<file path="config.mk">
export PLATFORM = ihp-sg13g2
export DESIGN_NAME = bs_serve_arbiter
export DESIGN_NICKNAME = d
export VERILOG_FILES = /design/src/rtl/bs_serve_arbiter.sv
export SDC_FILE = /design/constraint.sdc
export NUM_CORES = 1
export LEC_CHECK = 0
export ABC_AREA = 0
export BUFFER_PORTS_ARGS = -buffer_cell sg13g2_buf_1
export CAP_MARGIN = 0
export CORE_MARGIN = 20
export CORE_UTILIZATION = 32
export DETAILED_ROUTE_END_ITERATION = 7
export GPL_TIMING_DRIVEN = 0
export SYNTH_ARGS = -nofsm -noshare
export SYNTH_HDL_FRONTEND = slang
export SYNTH_SLANG_ARGS = --single-unit
export TNS_END_PERCENT = 30
</file>
<file path="constraint.sdc">
create_clock -name clock -period 1.1 [get_ports clock]
set_input_delay 0.055 -clock clock [delete_from_list [all_inputs] [get_ports clock]]
set_output_delay 0.055 -clock clock [all_outputs]
set_load 0.01 [all_outputs]
</file>
<file path="src/rtl/bs_serve_arbiter.sv">
// rtl/bs_serve_arbiter.sv - round-robin SERVE_REG scheduler between pricing modules and DataManager
//
// Shares one packet DataManager among BSMODS pricing modules. Pending module
// requests are arbitrated round-robin. The winner is presented one-hot on
// serve_reg until DataManager answers with the matching reg_en strobe. The
// module is then granted for one cycle and pkt_count advances.
//
// Optional feature macro: SERVE_WDOG_EN
//   When it is defined, a transaction left in WAIT for WDOG_CYCLES cycles is
//   aborted without a grant, and the sticky wdog_err flag is set.
//   When it is undefined, WAIT is held indefinitely, wdog_err is tied 0 and
//   err_clr has no effect.
//
// Parameters
//   BSMODS       number of pricing modules / request lines (>= 2)
//   WDOG_CYCLES  WAIT cycles before a watchdog abort (>= 8)
//   CNT_W        width of pkt_count
//
// Ports
//   clock        in   rising-edge clock
//   reset_n      in   asynchronous active-low reset
//   req          in   level request per module, held until its grant pulse
//   out_of_data  in   DataManager OutOfData; 1 blocks new transactions
//   reg_en       in   DataManager regEn load strobe, one per module
//   serve_reg    out  one-hot SERVE_REG request to DataManager
//   grant        out  one-cycle one-hot pulse: module's packet was loaded
//   busy         out  1 while a transaction is outstanding
//   pkt_count    out  completed transactions, wraps
//   wdog_err     out  sticky watchdog abort flag
//   err_clr      in   synchronous clear of wdog_err

module bs_serve_arbiter #(
  parameter int BSMODS      = 2,
  parameter int WDOG_CYCLES = 64,
  parameter int CNT_W       = 16
) (
  input  logic              clock,
  input  logic              reset_n,
  input  logic [BSMODS-1:0] req,
  input  logic              out_of_data,
  input  logic [BSMODS-1:0] reg_en,
  output logic [BSMODS-1:0] serve_reg,
  output logic [BSMODS-1:0] grant,
  output logic              busy,
  output logic [CNT_W-1:0]  pkt_count,
  output logic              wdog_err,
  input  logic              err_clr
);

  localparam int PW = (BSMODS > 1) ? $clog2(BSMODS) : 1;

  typedef enum logic {
    S_IDLE = 1'b0,
    S_WAIT = 1'b1
  } state_t;

  state_t            state;
  logic [PW-1:0]     rr_ptr;
  logic [PW-1:0]     win_idx;
  logic [PW-1:0]     win_next;
  logic [PW-1:0]     pick_idx;
  logic              pick_found;
  logic [BSMODS-1:0] qual;
  logic              hit;
  logic              wdog_fire;
  int                pos;

  // A module still shows req during its own grant cycle. Masking it with
  // grant stops that module from being picked again immediately.
  assign qual = req & ~grant;

  // Only the strobe of the module being served completes the transaction.
  assign hit = |(reg_en & serve_reg);

  // Round-robin pick: the first qualified request at or above rr_ptr,
  // wrapping from BSMODS-1 back to 0.
  always_comb begin
    pick_found = 1'b0;
    pick_idx   = '0;
    pos        = 0;
    for (int k = 0; k < BSMODS; k++) begin
      pos = int'(rr_ptr) + k;
      if (pos >= BSMODS) begin
        pos = pos - BSMODS;
      end
      if (!pick_found && qual[PW'(pos)]) begin
        pick_found = 1'b1;
        pick_idx   = PW'(pos);
      end
    end
  end

  // After a completed or aborted transaction, the pointer moves one past
  // the winner.
  assign win_next = (win_idx == PW'(BSMODS - 1)) ? '0 : win_idx + PW'(1);

`ifdef SERVE_WDOG_EN
  localparam int WW = $clog2(WDOG_CYCLES + 1);

  logic [WW-1:0] wdog_cnt;

  // The fire condition becomes true on the WDOG_CYCLES-th WAIT cycle.
  // A matching strobe in that same cycle still wins.
  assign wdog_fire = (state == S_WAIT) && !hit &&
                     (wdog_cnt == WW'(WDOG_CYCLES - 1));

  always_ff @(posedge clock or negedge reset_n) begin
    if (!reset_n) begin
      wdog_cnt <= '0;
      wdog_err <= 1'b0;
    end else begin
      // The counter is held at 0 while IDLE, so every WAIT starts from 0.
      if (state == S_IDLE) begin
        wdog_cnt <= '0;
      end else if (!hit && !wdog_fire) begin
        wdog_cnt <= wdog_cnt + WW'(1);
      end

      // If the watchdog fires in the same cycle as err_clr, the set wins.
      if (wdog_fire) begin
        wdog_err <= 1'b1;
      end else if (err_clr) begin
        wdog_err <= 1'b0;
      end
    end
  end
`else
  logic unused_wdog;

  assign wdog_fire   = 1'b0;
  assign wdog_err    = 1'b0;
  assign unused_wdog = err_clr ^ (WDOG_CYCLES == 0);
`endif

  always_ff @(posedge clock or negedge reset_n) begin
    if (!reset_n) begin
      state     <= S_IDLE;
      serve_reg <= '0;
      grant     <= '0;
      busy      <= 1'b0;
      pkt_count <= '0;
      rr_ptr    <= '0;
      win_idx   <= '0;
    end else begin
      grant <= '0;
      case (state)
        S_IDLE: begin
          if (!out_of_data && pick_found) begin
            serve_reg <= BSMODS'(1) << pick_idx;
            win_idx   <= pick_idx;
            busy      <= 1'b1;
            state     <= S_WAIT;
          end else begin
            serve_reg <= '0;
          end
        end

        S_WAIT: begin
          // out_of_data and req changes are deliberately ignored here.
          // Once a transaction is issued, it runs until strobe or watchdog.
          if (hit) begin
            serve_reg <= '0;
            busy      <= 1'b0;
            grant     <= serve_reg;
            rr_ptr    <= win_next;
            pkt_count <= pkt_count + CNT_W'(1);
            state     <= S_IDLE;
          end else if (wdog_fire) begin
            serve_reg <= '0;
            busy      <= 1'b0;
            rr_ptr    <= win_next;
            state     <= S_IDLE;
          end
        end

        default: begin
          state     <= S_IDLE;
          serve_reg <= '0;
          busy      <= 1'b0;
        end
      endcase
    end
  end

endmodule

</file>
==> flow_summary_export.csv, run 1 <==
group,metric,value,unit
power_and_ir_drop,p_per_area,973,nW/µm²
cells_and_area,fin_area,2230,µm²
floorplanning,row_count,19,
route,avgRoutedWirePerCell,24.8,µm
cts,cts_made_buffers,5,
floorplanning,dieHeight,115,µm
setup_path,critPathCaptureType,"flop",
sta,timing.final.crit_share,100,%
setup_path,path_class,"reg -> reg",
cts,cts_num_sinks,24,
route,wirelength,3270,µm
placed_design,place_area,2040,µm²
placed_design,dp_hpwl,2460,µm
route,postRouteAntennaNets,0,
setup_path,critical_path.cell_chain,"nand4_1 -> nor4_2 -> buf_2 -> buf_1 -> nand3_1 -> xnor2_1",
yosys,syn-instance-count,84,
cells_and_area,fillers,344,
grt,antenna_found_initial,0,
sta,skew,0.00489,ns
setup_path,crit_path_start_kind,"flop",
grt,grt_pass1_wl,5060,µm
sta,fmax,909,MHz
setup_path,cpPeakStageDelay,0.19,ns
power_and_ir_drop,clock_power_share,16.2,%
floorplanning,taps,0,
route,drc,0,
yosys,yosys_warnings,1,
min_path,hp-class,"in -> reg",
grt,grt_max_degree,9,
outcome,status,"finished clean",
yosys,ys_types,21,
job,maxCapViolCount,0,
floorplanning,initial_core_util,33.8,%
power_and_ir_drop,p_leak,202,nW
yosys,syn_nets,92,
sta,holdWs,0.117,ns
power_and_ir_drop,intPower,1.72,mW
sta,worst_slew_pin_slew,0.428,ns
sta,rsz0062_at_grt,"true",
route,vias,749,
power_and_ir_drop,p_sw,0.446,mW
cells_and_area,drive_above_1_share,10.6,%
sta,worst_slack,0.0000677,ns
setup_path,crit_buf_inv,2,
cells_and_area,largest_reg_flops,16,
sta,hold_viol_final,0,
placed_design,pre_cts_ws,-0.136,ns
sta,drv_fanout,0,
floorplanning,die_w,115,µm
cells_and_area,num_antenna_cells,0,
floorplanning,coreArea,5380,µm²
grt,grt_util_all_layers,3.49,%
yosys,synth_area,1820,µm²
placed_design,numPortBuffers,26,
cells_and_area,final_nets,142,
setup_path,arrival,1.18,ns
cts,worst_skew_pair.late_latency,0.19,ns
setup_path,crit_path_max_fanout,7,
yosys,postSynthAreaPerCell,21.7,µm²
sta,maxSlewHeadroom,82.9,%
yosys,synth-main-ff-cell,"dfrbpq_1",
cts,cts_tree,"built",
grt,grt_overflow,0,
sta,period_needed,1.10,ns
grt,grt_pass1_vias,775,
sta,setup_tns,0,ns
power_and_ir_drop,swShare,20.6,%
floorplanning,ios,30,
cells_and_area,areaGrowthSynthToFinish,22.3,%
sta,maxSlewViolCount,0,
placed_design,gp_congestion,0.509,
cts,clockRootBuffer,"buf_4",
power_and_ir_drop,seqPwrFrac,69.4,%
yosys,ys_seq_area_share,64.6,%
route,drtPass1Iterations,4,
cts,cts_max_path_buffers,2,
power_and_ir_drop,p_comb_share,14.5,%
route,vias_per_cell,5.67,
setup_path,critPathTopFamily,"simple AND/OR/NAND/NOR gates",
yosys,ys_ff_latch,24,
setup_path,cp_slowest_cell,"dfrbpq_2",
floorplanning,design.die.area,13300,µm²
sta,setup_violations,0,
route,drtIter0Drc,37,
cts,htreeDepth,2,
cts,clk_pin_slew,0.05,ns
power_and_ir_drop,vdd_drop_max,0.00623,V
setup_path,worstPathRequired,1.18,ns
==> kinds of logic after synthesis <==
group | after synthesis | synth area share, %
compound gates | 6 | 3.49
xor+xnor | 16 | 12.8
buf+inv | 6 | 1.89
flops | 24 | 64.6
mux | 1 | 0.997
other cells | 1 | 0.399
simple gates | 30 | 15.9
==> worst register-to-register path: cells and delay by family (launching register included) <==
| kind | cells | stage delay, ns |
|---|---|---|
| XOR/XNOR | 1 | 0.10 |
| AND/OR/NAND/NOR | 3 | 0.45 |
| buffers and inverters | 2 | 0.23 |
| flip-flops | 1 | 0.19 |
==> synthesized netlist by cell type (2+ instances only) <==
cell type  number  area, µm²
inv_1           5       27.2
dfrbpq_1       24       1180
nand4_1         4       43.5
nor2_1          3       21.8
o21ai_1         3       27.2
xnor2_1        13        189
and2_1          5       45.4
xor2_1          3       43.5
a21o_1          2       25.4
nand2_1         5       36.3
nand3_1         7       63.5
==> routing by layer <==
layer / vias to the layer above / wire (µm) / global-route usage, %
Metal3: 4 / 1420 / 5.35
Metal1: 404 / - / -
Metal2: 341 / 1840 / 9.08
Metal5: - / 0 / 0
Metal4: 0 / 8 / 0
==> cell type report <==
class,instances,area [µm²],area share (%)
inverter,5,27.2,1.22
clock buffer,5,72.6,3.26
buffer,1,7.26,0.326
tie,1,7.26,0.326
multi-input combinational,53,613,27.5
timing repair buffer,43,316,14.2
sequential,24,1180,53.1
==> power by group through the flow <==
stage	combinational [mW]	sequential, mW	clock (mW)
6_report	0.313	1.50	0.351
5_1_grt	0.344	1.52	0.387
4_1_cts	0.299	1.50	0.354
3_5_place_dp	0.270	1.52	0
3_3_place_gp	0.261	1.52	0
2_1_floorplan	0.138	1.52	0
==> timing repair <==
action / in CTS / in global routing
endpoints found under the setup margin: 7 / 9
pin swaps: 3 / 5
setup buffers: 8 / 4
gates resized for setup: 6 / 2
hold buffers: 0 / 0
==> cell usage in the layout, fill, tap and decap left out <==
master | synthesis | layout
xor2_1 | 3 | 3
nor3_2 | 0 | 1
nor4_1 | 1 | 1
nand3_1 | 7 | 7
nor4_2 | 1 | 1
nand2b_1 | 1 | 1
nand4_1 | 4 | 4
and2_1 | 5 | 5
nor2_1 | 3 | 3
inv_1 | 5 | 5
buf_2 | 0 | 2
a22oi_1 | 1 | 1
nand2_1 | 5 | 4
buf_1 | 1 | 42
mux2_1 | 1 | 1
and4_1 | 1 | 1
o21ai_1 | 3 | 3
buf_4 | 0 | 5
a21o_1 | 2 | 2
tielo | 1 | 1
xnor2_1 | 13 | 13
nand3b_1 | 1 | 1
nand2_2 | 0 | 1
dfrbpq_1 | 24 | 20
dfrbpq_2 | 0 | 4
==> final timing paths <==
path / from / to / slack [ns] / cells past startpoint
worst min-delay path: out_of_data / state$_DFF_PN0_ / 0.12 / 3
worst max register to register: pkt_count[3]$_DFFE_PN0P_ / pkt_count[12]$_DFFE_PN0P_ / 0.00007 / 6
worst max-delay path: pkt_count[3]$_DFFE_PN0P_ / pkt_count[12]$_DFFE_PN0P_ / 0.00007 / 6
max in group asynchronous: reset_n / pkt_count[11]$_DFFE_PN0P_ / 0.60 / 3
min in group asynchronous: reset_n / serve_reg[1]$_DFFE_PN0P_ / 0.20 / 2
worst min register to register: pkt_count[15]$_DFFE_PN0P_ / pkt_count[15]$_DFFE_PN0P_ / 0.28 / 1
==> through the flow <==
| stage | std cells | util [%] | total power, mW |
|---|---|---|---|
| floorplan | 84 | - | 1.66 |
| global placement | 110 | 37.3 | 1.78 |
| detailed placement | 115 | 38.0 | 1.79 |
| CTS | 128 | 40.7 | 2.15 |
| global route | 132 | 41.4 | 2.25 |
| finish | 132 | 41.4 | 2.17 |
No activity file was read; power rests on OpenSTA's default activity.
==> inputs of run 2 (changes only) <==
PLACE_DENSITY = 0.66   (was unset)
==> run 2 against run 1 <==
Against the previous run: fmax up 4.8%; die area unchanged; hold slack better by 0.0053 ns; critical path type unchanged; global-route usage decreased by 0.053 points.
==> flow_summary_export.csv, run 2 (synthesis results as in run 1) <==
group,metric,value,unit
outcome,status,"finished clean",
setup_path,startpoint,"pkt_count[3]$_DFFE_PN0P_",
route,postRouteAntennaNets,0,
floorplanning,ios,30,
placed_design,dp_hpwl,2390,µm
sta,fmax,953,MHz
floorplanning,initial_core_util,33.8,%
cts,cts_num_sinks,24,
grt,grt_max_degree,9,
route,wl_metal3,1390,µm
sta,drv_fanout,0,
sta,timing.final.crit_share,95.4,%
cells_and_area,num_antenna_cells,0,
setup_path,crit_path_max_fanout,8,
setup_path,crit_top_cell,"nand4_1",
placed_design,gp_congestion,0.523,
cells_and_area,largest_reg_flops,16,
setup_path,rr_startpoint,"pkt_count[3]$_DFFE_PN0P_",
setup_path,critical_path.cell_chain,"nand4_1 -> nor4_2 -> buf_4 -> nand4_1 -> xnor2_1",
sta,skew,0.00147,ns
setup_path,cp_slowest_cell,"dfrbpq_2",
power_and_ir_drop,power,2.16,mW
floorplanning,die_w,115,µm
route,dr_wl_metal4,47,µm
floorplanning,design.die.area,13300,µm²
placed_design,place_area,2040,µm²
min_path,hp-class,"in -> reg",
sta,worst_slew_pin_slew,0.446,ns
sta,maxSlewHeadroom,82.2,%
job,maxCapViolCount,0,
cells_and_area,final_common_cell,"buf_1",
grt,grt_overflow,0,
power_and_ir_drop,p_leak,205,nW
cts,clk_pin_slew,0.04,ns
sta,rsz0062_at_grt,"true",
cts,htreeDepth,2,
cells_and_area,fillers,333,
setup_path,critPathCaptureType,"flop",
placed_design,pre_cts_ws,-0.110,ns
route,vias_per_cell,5.66,
floorplanning,coreArea,5380,µm²
cells_and_area,areaGrowthSynthToFinish,22.1,%
route,avgRoutedWirePerCell,24.0,µm
route,vias,747,
cells_and_area,mostFrequentLayoutCells,"buf_1 (43), dfrbpq_1 (20), xnor2_1 (13), nand3_1 (7), buf_4 (6)",
route,drc,0,
floorplanning,dieHeight,115,µm
setup_path,cpPeakStageDelay,0.20,ns
sta,worst_slack,0.0506,ns
cts,cts_tree,"built",
setup_path,arrival,1.12,ns
cts,worst_skew_pair.late_latency,0.19,ns
cts,clockRootBuffer,"buf_4",
setup_path,path_class,"reg -> reg",
grt,antenna_found_initial,0,
route,wirelength,3170,µm
cells_and_area,final_nets,142,
sta,period_needed,1.05,ns
route,drtIter0Drc,39,
grt,grt_pass1_vias,768,
grt,grt_util_all_layers,3.44,%
route,metal2_length,1730,µm
floorplanning,row_count,19,
floorplanning,taps,0,
cells_and_area,drive_above_1_share,9.09,%
sta,maxSlewViolCount,0,
power_and_ir_drop,p_per_area,972,nW/µm²
setup_path,crit_path_start_kind,"flop",
route,drtPass1Iterations,4,
grt,grt_pass1_wl,4940,µm
sta,setup_violations,0,
cts,cts_hold_buf,0,
cts,cts_made_buffers,5,
sta,hold_viol_final,0,
cts,cts_max_path_buffers,2,
setup_path,worstPathRequired,1.17,ns
power_and_ir_drop,vdd_drop_max,0.00621,V
min_path,min-delay-start,"out_of_data",
cells_and_area,fin_area,2220,µm²
sta,setup_tns,0,ns
placed_design,numPortBuffers,26,
## run 2: area by class of cell
| cell class | count | area (µm²) | area share [%] |
|---|---|---|---|
| repair buffers | 43 | 319 | 14.4 |
| multi-input cells | 53 | 606 | 27.3 |
| inverters | 5 | 27.2 | 1.22 |
| clock buffers | 5 | 72.6 | 3.27 |
| tie cells | 1 | 7.26 | 0.327 |
| plain buffers | 1 | 7.26 | 0.327 |
| flip-flops and latches | 24 | 1180 | 53.2 |
## run 2: worst max-delay path, delay by kind of cell (launching register included)
kind | cells | cell delay, ns
AND/OR/NAND/NOR | 3 | 0.46
flip-flops | 1 | 0.20
XOR/XNOR | 1 | 0.12
buffers and inverters | 1 | 0.16
## run 2: path summary, 6_finish.rpt
| check | end | slack, ns | cells after the start |
|---|---|---|---|
| max in group asynchronous | pkt_count[5]$_DFFE_PN0P_ | 0.63 | 3 |
| worst min register to register | pkt_count[15]$_DFFE_PN0P_ | 0.28 | 1 |
| worst min-delay path | busy$_DFFE_PN0P_ | 0.12 | 3 |
| worst max register to register | pkt_count[10]$_DFFE_PN0P_ | 0.05 | 5 |
| min in group asynchronous | win_idx$_DFFE_PN0P_ | 0.17 | 2 |
| worst max-delay path | pkt_count[10]$_DFFE_PN0P_ | 0.05 | 5 |
## run 2: layer usage
metal / vias up / share of wire [%] / track usage, %
Metal1: 400 / - / -
Metal5: - / 0 / 0
Metal4: 0 / 1.5 / 0
Metal2: 333 / 55 / 8.77
Metal3: 14 / 44 / 5.41
## run 2: where the power goes
group / internal (mW) / switching (mW) / total [mW]
registers: 1.41 / 0.0965 / 1.50
clock network: 0.167 / 0.174 / 0.341
logic: 0.153 / 0.163 / 0.316
## run 2: repair_timing
| action | in CTS | in global routing |
|---|---|---|
| gates resized for setup | 3 | 4 |
| pin swaps | 4 | 4 |
| setup buffers | 4 | 9 |
| setup endpoints to repair | 7 | 9 |
## run 2: metrics by stage
| step | utilization (%) | hold WS, ns | std cells |
|---|---|---|---|
| final | 41.3 | 0.122 | 132 |
| after global routing | 41.3 | 0.130 | 132 |
| after global placement | 37.3 | 0.265 | 110 |
| after floorplan | - | 0.152 | 84 |
| after CTS | 40.0 | 0.117 | 124 |
| after detailed placement | 38.0 | 0.278 | 115 |
